[config.mk]
export PLATFORM = ihp-sg13g2
export DESIGN_NAME = pipe_flow_ctrl
export DESIGN_NICKNAME = d
export VERILOG_FILES = /design/src/rtl/pipe_flow_ctrl.sv
export SDC_FILE = /design/constraint.sdc
export NUM_CORES = 1
export LEC_CHECK = 0
export ABC_AREA = 1
export BUFFER_PORTS_ARGS = -buffer_cell sg13g2_buf_2
export CORE_ASPECT_RATIO = 0.75
export CORE_MARGIN = 17
export CORE_UTILIZATION = 40
export DETAILED_ROUTE_END_ITERATION = 12
export HOLD_SLACK_MARGIN = 0.15
export MAX_ROUTING_LAYER = Metal4
export PLACE_DENSITY = 0.77
export SYNTH_ARGS = -nofsm -noshare
export SYNTH_HDL_FRONTEND = slang
export SYNTH_SLANG_ARGS = --single-unit
export TNS_END_PERCENT = 100
[constraint.sdc]
create_clock -name clk -period 2.91 [get_ports clk]
set_clock_uncertainty 0.1 [all_clocks]
set_input_delay 0.1455 -clock clk [delete_from_list [all_inputs] [get_ports clk]]
set_output_delay 0.1455 -clock clk [all_outputs]
set_load 0.005 [all_outputs]
[src/rtl/pipe_flow_ctrl.sv]
// Fetch/decode flow controller: boot/run/drain phase counter, PC register,
// IF/ID register and the decode/execute valid bits.
module pipe_flow_ctrl #(
    parameter int              PC_W     = 32,
    parameter logic [PC_W-1:0] RESET_PC = '0
) (
    input  logic            clk,
    input  logic            rst_n,
    input  logic            StallF,
    input  logic            StallD,
    input  logic            FlushE,
    input  logic            PCSrcD,
    input  logic [PC_W-1:0] PCBranchD,
    input  logic [31:0]     InstrF,
    input  logic            drain_req,
    output logic [3:0]      cnt,
    output logic [PC_W-1:0] PCF,
    output logic [PC_W-1:0] PCPlus4F,
    output logic [31:0]     InstrD,
    output logic [PC_W-1:0] PCPlus4D,
    output logic            validD,
    output logic            validE,
    output logic            drain_ack
);

    localparam logic [3:0] PH_RUN   = 4'd6;
    localparam logic [3:0] PH_HOLD  = 4'd7;
    localparam logic [3:0] PH_FLUSH = 4'd8;

    logic [3:0] cnt_nxt;
    logic       booting;
    logic       pc_frozen;

    assign booting   = (cnt < PH_RUN);
    assign pc_frozen = booting || (cnt == PH_HOLD);
    assign PCPlus4F  = PCF + PC_W'(4);

    // Phase sequencing; any out-of-range value recovers straight to run.
    always_comb begin
        cnt_nxt = PH_RUN;
        if (booting) begin
            cnt_nxt = cnt + 4'd1;
        end else if (cnt == PH_RUN) begin
            cnt_nxt = drain_req ? PH_HOLD : PH_RUN;
        end else if (cnt == PH_HOLD) begin
            cnt_nxt = PH_FLUSH;
        end
    end

    // drain_ack is decoded from the next phase so it leaves a flop, not a comparator.
    always_ff @(posedge clk) begin
        if (!rst_n) begin
            cnt       <= 4'd0;
            drain_ack <= 1'b0;
        end else begin
            cnt       <= cnt_nxt;
            drain_ack <= (cnt_nxt == PH_FLUSH);
        end
    end

    // Fetch stage: a stalled decode masks any redirect until it re-resolves.
    always_ff @(posedge clk) begin
        if (!rst_n) begin
            PCF <= RESET_PC;
        end else if (pc_frozen || StallF) begin
            PCF <= PCF;
        end else if (PCSrcD && !StallD) begin
            PCF <= PCBranchD;
        end else begin
            PCF <= PCPlus4F;
        end
    end

    // IF/ID boundary: a taken redirect turns the fetched slot into a nop bubble.
    always_ff @(posedge clk) begin
        if (!rst_n) begin
            InstrD   <= 32'h0;
            PCPlus4D <= '0;
            validD   <= 1'b0;
        end else if (booting || StallD) begin
            InstrD   <= InstrD;
            PCPlus4D <= PCPlus4D;
            validD   <= validD;
        end else if (PCSrcD) begin
            InstrD   <= 32'h0;
            PCPlus4D <= '0;
            validD   <= 1'b0;
        end else begin
            InstrD   <= InstrF;
            PCPlus4D <= PCPlus4F;
            validD   <= 1'b1;
        end
    end

    // ID/EX boundary valid bit.
    always_ff @(posedge clk) begin
        if (!rst_n) begin
            validE <= 1'b0;
        end else if (booting || FlushE) begin
            validE <= 1'b0;
        end else begin
            validE <= validD;
        end
    end

endmodule
==> results summary, run 1 <==
The leakage power figure came out at 523.7 nW. The number of antenna diodes in the final layout is 0. For the worst setup path, the data arrival time is 2.47 ns.

The synthesized netlist devotes 16.87% of its cell area to compound gates. Measured against its own limit, the worst slew margin works out to 82.46%. The count of final max-slew check failures is 0.

The largest net degree at the start of global routing is 17. The critical path is of the reg -> out type. In the routed design, unresolved DRC markers number 0. Once the floorplan was initialized, standard cells occupied 41.51% of the core. The worst setup slack after placement came out at -0.2140 ns. The via count of the first global-routing pass was 5,114. The worst ir drop on vdd is 3.843 mV. The area share of the largest cell type after synthesis is 59.77%. Global routing consumed, over all layers together, 13.43% of the routing resources. After Yosys synthesis, and, or, nand and nor cells account for 14.76% of the synthesized area.

The post-route Metal2 wirelength is 12,260 um. The slowest stage of the critical path belongs to the cell sg13g2_nand3_1. The worst setup path is launched from a flip-flop. The highest fanout seen on the critical path is 5. The total area of multi-input combinational cells is 0.002927 mm2. The number of tap instances came out at 0.

The first global-routing pass estimated 35,820 um of wire. The final net count is 1,003. The number of different library cells used by synthesis comes to 21.

Compared with the post-synthesis result, the final layout area differs by 60.66%. The max-fanout violation count is 1. Traced cell by cell, the critical path runs through nand2_2, nor3_2, nand4_1, buf_2, nor3_2, nand4_1, nor3_2, nand4_1, nor3_2, nand4_1, nor3_2, nand3_1, xnor2_1, buf_2. In this run the cell area of the synthesized design comes to 0.008363 mm2.

Dividing the detail-routed wire length by the instance count gives 25.52 um. The mean number of vias per cell is 5.163. The flow ran to the end, but the final reports show violations. The cell count after synthesis came out at 482. The detailed router finished its first iteration with 199 violations. The floorplan core area came out at 0.02015 mm2.

The overall power of the completed layout is 3.304 mW. The via count of the routed design is 4,853. By area, the combinational part of the netlist is dominated by compound AO/OA/AOI/OAI gates. The final period demand of the worst path is 2.715 ns. The clock insertion delay at the later pin of the skew report is 0.30 ns. In the final layout, flip-flops and latches occupy 0.005000 mm2. sg13g2_dfrbpq_1 is the most common cell in the netlist. Port buffering added 205 buffers. After global routing the overflow that remains totals 0. The clock-pin transition on the worst setup and hold timing paths came out at 0.03 ns. The fmax is 368.3 MHz. In the synthesized netlist the dominant register cell turns out to be sg13g2_dfrbpq_1. The die area came out at 0.03200 mm2. The number of top-level pins is 206. The root buffer cell chosen for the clock tree is sg13g2_buf_8.

The total power per unit cell area came out at 245.9 mW/mm2. The clock sink count is 102. The nature of the critical path endpoint is a primary output. The final-report setup violation count came out at 0.

The xor/xnor cell area share of the yosys netlist is 3.299%. The maximum root-to-sink buffer count came out at 2. Setup repair after global routing could not meet its margin everywhere. The count of fill cells added during filler insertion is 969.

The total half-perimeter wirelength after legalization and detailed placement is 17,620 um. At the worst endpoint, the required time is 2.66 ns. The multiplexer area fraction after synthesis came out at 0%.

The library cell occupying the most area in the post-synthesis netlist is sg13g2_dfrbpq_1. TritonCTS built the clock tree. The post-route netlist has 25.21% of its cells at a drive strength greater than 1. The worst hold path belongs to the class reg -> reg. After synthesis, the mean cell area works out to 17.35 um2. The first-pass iteration count of the detailed router is 4.

In the post-synthesis netlist, the biggest area contributors are sg13g2_dfrbpq_1 60%, sg13g2_a22oi_1 10%, sg13g2_nor2_1 6.0%, sg13g2_nand2_1 3.8%, sg13g2_a21oi_1 3.8%. The chip height is 159.2 um. At the end of routability-driven placement, the weighted congestion stood at 0.7118. The final count of hold timing violations came out at 0. The width of the chip came out at 201.0 um.

The stage delay of the slowest cell on the critical path is 0.21 ns. The placement row count came out at 32. The amount of wire on Metal3 after detailed routing came out at 11,160 um. In the detailed route, the total length drawn on Metal4 is 573 um. Of the available clock period, the critical path in the final layout requires 93.30%. For flop-to-flop paths, the worst setup slack is 0.23 ns.

After layout, the worst setup slack is 0.1951 ns. The aggregate routed wire length came out at 23,990 um. For this run, the number of Yosys warnings is 1. The number of storage elements in the synthesis netlist is 102. The remaining antenna violation count after routing came out at 0. Clock tree synthesis inserted a total of 17 buffers. The fraction of the yosys area taken by sequential cells is 59.77%. Sorting the synthesized cells by how often they occur yields 102 x sg13g2_dfrbpq_1, 80 x sg13g2_a22oi_1, 69 x sg13g2_nor2_1, 44 x sg13g2_nand2_1, 36 x sg13g2_inv_1. The H-tree was split into 4 levels. The number of antenna violations at the first check in global routing is 0.

The worst-margin pin slew came out at 0.4398 ns. In this design, the critical path's most frequently occurring cell is sg13g2_nor3_2. The number of maximum-capacitance constraint violations is 0. The checks that failed: max-fanout violations.
[where the power goes]
part	switching, mW	internal [mW]	total, mW
sequential	0.00294	1.90	1.91
combinational	0.0620	0.0862	0.148
clock	0.414	0.833	1.25
[worst paths after layout]
kind | from | endpoint | cells past startpoint
max | PCF[2] | PCPlus4F[31] | 14
min reg2reg | PCPlus4D[31] | PCPlus4D[31] | 2
max reg2reg | PCF[2] | PCF[29] | 17
min | PCPlus4D[31] | PCPlus4D[31] | 2
[repair_timing]
action | CTS | global route
setup buffers | 22 | 9
resized for setup | 0 | 5
setup endpoints to repair | 17 | 12
gates cloned | 0 | 0
endpoints found under the hold margin | 69 | 0
pin swaps | 9 | 13
hold buffers | 84 | 0
[per-stage QoR]
step | cells | cell area, um2 | util [%] | hold WS, ns | TNS [ns]
6_report | 940 | 13440 | 66.69 | 0.1952 | 0
5_1_grt | 940 | 13440 | 66.69 | 0.2167 | -0.3298
4_1_cts | 933 | 13380 | 66.42 | 0.2008 | 0
3_5_place_dp | 800 | 11040 | 54.82 | 0.1807 | -1.965
3_3_place_gp | 800 | 11040 | 54.82 | 0.1670 | -0.4534
2_1_floorplan | 583 | 9096 | - | 0.1042 | 0
[final cells by class]
class | instances | share of cell area, %
timing repair buffer | 362 | 27.99
sequential | 102 | 37.22
clock inverter | 10 | 0.4051
inverter | 37 | 1.512
clock buffer | 17 | 5.577
tie | 102 | 5.510
multi-input combinational | 310 | 21.78
[critical path: cells and delay by family, from the launching register on]
family	cells	cell delay [ns]
buffers and inverters	2	0.22
flip-flops	1	0.19
AND/OR/NAND/NOR	11	1.60
XOR/XNOR	1	0.17
[placed cells by master, fill, tap and decap left out, drive strengths merged]
cell type and instances:
xnor2 12, a21oi 35, a22oi 80, nand3 11
a221oi 3, nor2b 9, buf 296, tiehi 102
inv 47, nor2 69, and3 1, xor2 7
nand2 45, nand4 5, dlygate4sd3 83, nand2b 2
nor3 11, dfrbpq 102, o21ai 20
[flip-flops by register name, summed over array words and instances, names as in the netlist]
name,flops
InstrD,32
PCF,32
PCPlus4D,32
cnt,4
validD,1
validE,1
[per-layer routing]
| layer | GRT usage (%) | share of wire, % | vias up |
|---|---|---|---|
| Metal5 | - | 0 | - |
| Metal4 | 0.3397 | 2.4 | 0 |
| Metal3 | 16.27 | 47 | 89 |
| Metal2 | 22.98 | 51 | 2206 |
| Metal1 | - | - | 2558 |
[cells by family after synthesis]
logic type / after synthesis
AO/OA/AOI/OAI: 138
XOR/XNOR: 19
buffers and inverters: 69
flip-flops: 102
other: 1
AND/OR/NAND/NOR: 153
(Power assumes the default switching activity.)
==> run 2: changes to the inputs <==
- ABC_AREA: 1 -> unset
- PLACE_DENSITY: 0.77 -> 0.75
==> results summary, run 2 <==
The flow ran to the end, but the final reports show violations. The checks that failed: max-fanout violations. The global-route wire length before repair came out at 39,650 um (+11%). The number of antenna violations at the first check in global routing is 0 (unchanged).

The critical path arrival came out at 1.96 ns (-0.51 ns). The share of the clock period used by the worst path is 75.92% (-17 points). Leaving out fill and tap cells, the most frequent cell in the layout is sg13g2_buf_2. The via count of the first global-routing pass came to 5,724 (+12%). The clock sink count is 102 (unchanged).

The final-report setup violation count is 0 (unchanged). The post-route Metal2 wirelength came out at 13,830 um (+13%). The wire length on Metal4 is 450 um (-21%). The total half-perimeter wirelength after legalization and detailed placement was 20,290 um (+15%). The nature of the critical path endpoint is a primary output. The aggregate routed wire length was 26,560 um (+11%). The amount of wire on Metal3 after detailed routing is 12,280 um (+10%). Leaving out fill and tap cells, the most frequent cells in the layout are 206 x sg13g2_buf_2, 102 x sg13g2_dfrbpq_1, 102 x sg13g2_tiehi, 78 x sg13g2_dlygate4sd3_1, 63 x sg13g2_inv_1. The post-CTS repair timing setup buffer count is 0 (-100%). The cell count after synthesis is 605 (+26%). The leakage power figure came out at 697.7 nW (+33%). The signal on the critical path passes through and4_1, nand4_1, nor4_1, xor2_1, buf_2. The worst ir drop on vdd is 4.477 mV (+16%).

The H-tree depth is 4 (unchanged). In the synthesized netlist the dominant register cell turns out to be sg13g2_dfrbpq_1. The TritonCTS buffer count is 17 (unchanged). The number of cell instances on the worst register-to-register path is 6 (-11). The sum of negative setup slack is 0 ns (unchanged).

The cell count of the worst hold path came to 5 (+3). The reg-to-reg critical path startpoint is PCF[15]. STA classifies the critical path startpoint as a flip-flop. In the final layout, the registers with the most flip-flops are InstrD x32, PCF x32, PCPlus4D x32. The worst hold path begins at StallF. The overall power of the completed layout came out at 3.360 mW (+1.7%). The stage delay of the slowest cell on the critical path was 0.40 ns (+0.19 ns). The placer congestion estimate is 0.6977 (-2.0%).

The total power per unit cell area came out at 234.5 mW/mm2 (-4.6%). After synthesis, the most frequently instantiated cells are 102 x sg13g2_dfrbpq_1, 55 x sg13g2_a22oi_1, 53 x sg13g2_inv_1, 44 x sg13g2_buf_1, 41 x sg13g2_nand2_1. The clock insertion delay at the later pin of the skew report came out at 0.30 ns (about the same). The number of storage elements in the synthesis netlist came out at 102 (unchanged).

The tree is rooted in a sg13g2_buf_8. The synthesized design spends more area on one cell type than any other, namely sg13g2_dfrbpq_1. The class of the most critical hold timing path is in -> reg.

The endpoint identified for the worst register-to-register timing path is PCF[24]. The width of the chip was 215.4 um (+7.2%). The distinct cell type count after synthesis came out at 31 (+48%). The area share of the largest cell type after synthesis is 50.64% (-9.1 points).

The count of antenna diodes in the layout is 0 (unchanged). The buffering stage count on the worst path with inverters included is 1 (-1). The core utilization of the finished layout was 59.86% (-6.8 points). The final period demand of the worst path came to 2.209 ns (-0.5056 ns). The setup slack on the worst flop-to-flop path was 0.85 ns (+0.62 ns). The final net count was 1,069 (+6.6%). The clock-pin transition on the worst setup and hold timing paths is 0.03 ns (about the same). The final count of hold timing violations was 0 (unchanged).

The count of final max-slew check failures came to 0 (unchanged). Broken down by cell family, the worst path's largest delay share belongs to simple AND/OR/NAND/NOR gates. On the critical path, the stage with the largest delay is an instance of sg13g2_nor4_1.

After synthesis, the cell types taking the most area are sg13g2_dfrbpq_1 51%, sg13g2_a22oi_1 6.0%, sg13g2_a21o_1 4.4%, sg13g2_o21ai_1 3.4%, sg13g2_buf_1 3.2%. The worst endpoint required time is 2.66 ns (about the same). The worst slew margin relative to its limit was 73.47% (-9.0 points). The remaining antenna violation count after routing is 0 (unchanged). The critical path is of the reg -> out type.

The number of buffers inserted by port buffering came out at 205 (unchanged). The count of yosys warnings during synthesis came to 1 (unchanged). The number of top-level pins was 206 (unchanged).

The highest fanout seen on the critical path came out at 8 (+3). sg13g2_dfrbpq_1 is the most common cell in the netlist. The number of tap instances came out at 0 (unchanged). The largest net degree at the start of global routing is 17 (unchanged). The chip height was 170.0 um (+6.8%). The fmax is 452.6 MHz (+23%). The detail-routed net length per standard cell is 26.40 um (+3.5%). The post-detailed-route DRC marker count was 0 (unchanged). The ratio of cells with drive above 1 in the final layout was 22.37% (-2.8 points). The placement row count is 35 (+9.4%). The die area was 0.03662 mm2 (+14%). Tracing the worst setup path back leads to its startpoint at PCF[3].

Setup repair after global routing left no endpoint under its margin. The worst-margin pin slew is 0.6652 ns (+0.2254 ns). The number of DRC violations after detailed-routing iteration 0 is 268 (+35%). The growth of design area from synthesis to finish is 45.18%. The max-fanout violation count came out at 1 (unchanged).

The initial standard-cell utilization of the core is 41.23% (-0.28 points). The netlist area before placement is 0.009870 mm2 (+18%). The via count of the routed design came out at 5,345 (+10%).

The floorplan core area was 0.02394 mm2 (+19%). The average instance area after synthesis came out at 16.31 um2 (-6.0%). The maximum root-to-sink buffer count came out at 2 (unchanged). TritonCTS built the clock tree.

The first-pass iteration count of the detailed router is 4 (unchanged). The mean number of vias per cell is 5.313 (+2.9%). The number of maximum-capacitance constraint violations came out at 0 (unchanged).

The residual overflow from global routing is 0 (unchanged). The overall global routing resource usage came out at 13.11% (-0.32 points). The fraction of the yosys area taken by sequential cells came to 50.64% (-9.1 points). For hold timing, the worst endpoint is PCF[27].
==> run 2: area by class of cell <==
class,instances,area [um2]
Inverter,53,288.5
Clock inverter,10,54.43
Tie cell,102,740.3
Sequential cell,102,4997
Fill cell,1305,9611
Timing Repair Buffer,339,3549
Multi-Input combinational cell,383,3952
Clock buffer,17,749.3
==> run 2: repair_timing <==
| action | CTS | global route |
|---|---|---|
| hold buffers | 78 | 0 |
| gates resized for setup | 0 | 0 |
| endpoints found under the hold margin | 70 | 0 |
==> run 2: routing by layer <==
layer	GRT usage [%]	vias to the layer above	part of all wire, %
Metal1	-	2844	-
Metal2	22.38	2401	52
Metal3	16.13	100	46
Metal4	0	0	1.7
Metal5	-	-	0
==> run 2: logic make-up (layout without fill, tap and decap cells) <==
kind of cell,Yosys count,after routing,share of synthesized area (%)
xor gates and xnor gates,31,31,4.560
and+or+nand+nor,196,196,18.18
buffers and inverters,119,419,9.267
DFF,102,102,50.64
AOI/OAI and AO/OA,149,149,15.99
other,1,102,0.07354
muxes,7,7,1.287
==> run 2: through the flow <==
stage | hold WS, ns | cell area [um2] | instances | worst slack, ns
after floorplan | 0.1036 | 10600 | 706 | 1.440
after global placement | 0.1641 | 12250 | 901 | 1.050
after detailed placement | 0.1656 | 12250 | 901 | 0.9929
after CTS | 0.1835 | 14330 | 1006 | 0.6621
after global routing | 0.2114 | 14330 | 1006 | 0.4787
final | 0.1933 | 14330 | 1006 | 0.7007
==> run 2: worst max-delay path by stage <==
stage,endpoint,slack (ns),cells past startpoint
after floorplan,PCPlus4D[29],1.44,8
after global placement,PCPlus4F[26],1.05,5
after detailed placement,PCPlus4F[26],0.99,5
after CTS,PCPlus4F[26],0.66,5
after global routing,PCPlus4F[26],0.48,5
final,PCPlus4F[26],0.70,5
==> run 2: where the power goes <==
part	switching, mW	internal, mW	total [mW]
clock network	0.428	0.833	1.26
registers	0.00791	1.91	1.92
logic	0.0827	0.0995	0.182
==> run 2: tightest hold or removal path: stages <==
cell and delay (ns):
sg13g2_buf_2 0.06, sg13g2_a21oi_1 0.12, sg13g2_and3_1 0.13, sg13g2_a21oi_1 0.04, sg13g2_a21oi_1 0.06
==> run 3: changes to the inputs <==
- clock period: 2.91 -> 2.1 ns (I/O delays scaled with it)
==> results summary, run 3 (synthesized netlist as in run 2, its figures left out) <==
The placement row count is 35 (unchanged). The placed cell count is 905 (+0.44%). The chip height came to 170.0 um (unchanged). In the final layout, the registers with the most flip-flops are InstrD x32, PCF x32, PCPlus4D x32. The H-tree depth was 4 (unchanged).

The detail-routed net length per standard cell is 26.73 um (+1.2%). The via count of the first global-routing pass came out at 5,706 (-0.31%). The post-detailed-route DRC marker count is 0 (unchanged). The wire length on Metal4 came to 845 um (+88%). The logic gate share of total power is 5.7% (+0.3 points).

The reg-to-reg critical path startpoint is PCF[2]. The sum of negative setup slack came out at 0 ns (unchanged). The aggregate routed wire length was 27,880 um (+5.0%). The critical path in this run is classified as reg -> reg. The cell count of the worst hold path is 2 (-3). The worst slew margin relative to its limit came out at 81.79% (+8.3 points).

The mean number of vias per cell is 5.395 (+1.5%). The residual overflow from global routing came out at 0 (unchanged). STA classifies the critical path endpoint as a flip-flop.

The growth of design area from synthesis to finish came out at 50.53%. The count of fill cells added during filler insertion is 1,223 (-6.3%). The total area of multi-input combinational cells is 0.003995 mm2 (+1.1%). Timing would allow up to 502.8 MHz.

The initial standard-cell utilization of the core is 41.23% (unchanged). The remaining antenna violation count after routing came out at 0 (unchanged). The area used by sequential logic in the layout is 0.005000 mm2 (about the same). The clock tree root driver cell is sg13g2_buf_8. The smallest clock period supported by the final layout is computed as 1.989 ns. The worst setup margin came out at 0.1112 ns (-0.5895 ns).

The number of tap instances came to 0 (unchanged). The final count of hold timing violations came out at 0 (unchanged). The setup slack on the worst flop-to-flop path is 0.11 ns (-0.74 ns). The design internal power is 3.946 mW (+39%).

The total half-perimeter wirelength after legalization and detailed placement is 20,740 um (+2.2%). The kind of launch point of the worst setup path is a flip-flop. The clock-pin transition on the worst setup and hold timing paths came to 0.03 ns (about the same). The number of maximum-capacitance constraint violations is 0 (unchanged). The largest net degree at the start of global routing came out at 17 (unchanged). The final-report setup violation count is 0 (unchanged). TritonCTS built the clock tree.

The die area is 0.03662 mm2 (unchanged). The design area is 0.01486 mm2 (+3.7%). The number of DRC violations after detailed-routing iteration 0 came out at 317 (+18%).

The maximum root-to-sink buffer count was 2 (unchanged). In this run the most critical hold path is launched from PCPlus4D[4]. The width of the chip came out at 215.4 um (unchanged).

The worst-margin pin slew is 0.4567 ns (-0.2085 ns). The worst ir drop on vdd came out at 11.14 mV (+150%). The net switching fraction of the power is 15.34% (-0.088 points). The destination of the worst register-to-register timing path is PCF[17]. The worst path uses 94.71% of the clock period.

The floorplan core area is 0.02394 mm2 (unchanged). The max-fanout violation count is 1 (unchanged). The highest fanout seen on the critical path came out at 8 (unchanged).

The TritonCTS buffer count was 17 (unchanged). The post-route Metal2 wirelength is 14,460 um (+4.5%). The count of antenna diodes in the layout is 0 (unchanged). The post-placement cell area is 0.01230 mm2 (+0.40%). The number of antenna violations at the first check in global routing is 0 (unchanged). The number of cell instances on the worst register-to-register path came out at 9 (+3). The tightest min-delay check is of the reg -> reg type. The share of total power in sequential cells is 57.0% (about the same). In the layout the commonest cells are 212 x sg13g2_buf_2, 102 x sg13g2_tiehi, 100 x sg13g2_dfrbpq_1, 97 x sg13g2_dlygate4sd3_1, 63 x sg13g2_inv_1. The final net count came to 1,106 (+3.5%). The ratio of cells with drive above 1 in the final layout came to 23.49% (+1.1 points).

The post-layout instance count excluding filler cells came out at 1,043 (+3.7%). The clock insertion delay at the later pin of the skew report is 0.30 ns (about the same). The amount of wire on Metal3 after detailed routing is 12,580 um (+2.4%). The count of final max-slew check failures is 0 (unchanged). The checks that failed: max-fanout violations. The overall global routing resource usage is 13.52% (+0.41 points). The leakage power figure came out at 682.1 nW (-2.2%). The worst setup slack after placement is 0.2939 ns (-0.6990 ns). The flow ran to the end, but the final reports show violations. The first-pass iteration count of the detailed router is 4 (unchanged). The clock sink count came out at 102 (unchanged). The number of buffers inserted by port buffering came out at 205 (unchanged). The portion of total power attributed to the clock network was 37.3% (-0.2 points).

The worst endpoint required time came to 2.18 ns (-0.48 ns). The via count of the routed design is 5,627 (+5.3%). The net switching power came out at 0.7152 mW (+38%). The placer congestion estimate is 0.7226 (+3.6%).

The global-route wire length before repair came to 40,880 um (+3.1%). The most frequent standard cell in the layout excluding fill and tap cells is sg13g2_buf_2. The total power per unit cell area is 313.7 mW/mm2 (+34%).

The number of top-level pins is 206 (unchanged). The worst hold path terminates at PCPlus4D[4]. The critical path arrival came out at 2.07 ns (+0.11 ns).
run 3: cell count changes in the layout (fill, tap and decap cells not counted), moves of 4 or more:
cell and change:
sg13g2_buf_2 +6, sg13g2_buf_1 +8, sg13g2_buf_4 +4, sg13g2_dlygate4sd3_1 +19
run 3: worst max-delay path by stage:
stage	from	end	slack, ns	depth (start not counted)
after floorplan	PCF[3]	PCPlus4D[29]	0.63	8
after global placement	PCF[16]	PCPlus4D[24]	0.38	5
after detailed placement	PCF[17]	PCPlus4D[24]	0.29	5
after CTS	PCF[17]	PCPlus4F[23]	0.01	5
after global routing	PCF[2]	PCPlus4F[17]	-0.01	8
final	PCF[2]	PCF[17]	0.11	9
run 3: routing by layer:
| metal | vias to the layer above | part of all wire, % | global-route usage [%] |
|---|---|---|---|
| Metal5 | - | 0 | - |
| Metal4 | 0 | 3.0 | 0.09643 |
| Metal3 | 116 | 45 | 16.00 |
| Metal2 | 2589 | 52 | 23.79 |
| Metal1 | 2922 | - | - |
run 3: area by class of cell:
cell class	count	area share, %
clock buffer	17	5.043
clock inverter	10	0.3663
inverter	53	1.942
multi-input combinational	383	26.89
sequential	102	33.65
tie	102	4.982
timing repair buffer	376	27.12
run 3: metrics by stage:
step | power, mW | hold slack [ns] | util (%)
after floorplan | 2.761 | 0.06314 | -
after global placement | 2.847 | 0.1248 | 51.38
after detailed placement | 2.850 | 0.1283 | 51.38
after CTS | 4.679 | 0.1631 | 61.40
after global routing | 4.783 | 0.1933 | 62.06
final | 4.662 | 0.1862 | 62.06
run 3: critical path, cell delays in order (launching register included):
cell	delay, ns
sg13g2_dfrbpq_1	0.18
sg13g2_buf_1	0.16
sg13g2_nand4_1	0.14
sg13g2_buf_2	0.11
sg13g2_nor4_2	0.22
sg13g2_buf_2	0.19
sg13g2_nand3_1	0.19
sg13g2_nand4_1	0.10
sg13g2_nand4_1	0.10
sg13g2_dlygate4sd3_1	0.39
run 3: timing repair:
item,4_1_cts,5_1_grt
endpoints found under the hold margin,70,0
setup buffers,0,14
setup endpoints to repair,1,19
hold buffers,97,0
gates resized for setup,1,11
pin swaps,1,10
run 3: power by group through the flow:
stage,sequential [mW],combinational (mW),clock (mW)
2_1_floorplan,2.68,0.0840,0
3_3_place_gp,2.68,0.168,0
3_5_place_dp,2.68,0.170,0
4_1_cts,2.66,0.256,1.77
5_1_grt,2.66,0.287,1.84
6_report,2.66,0.264,1.74
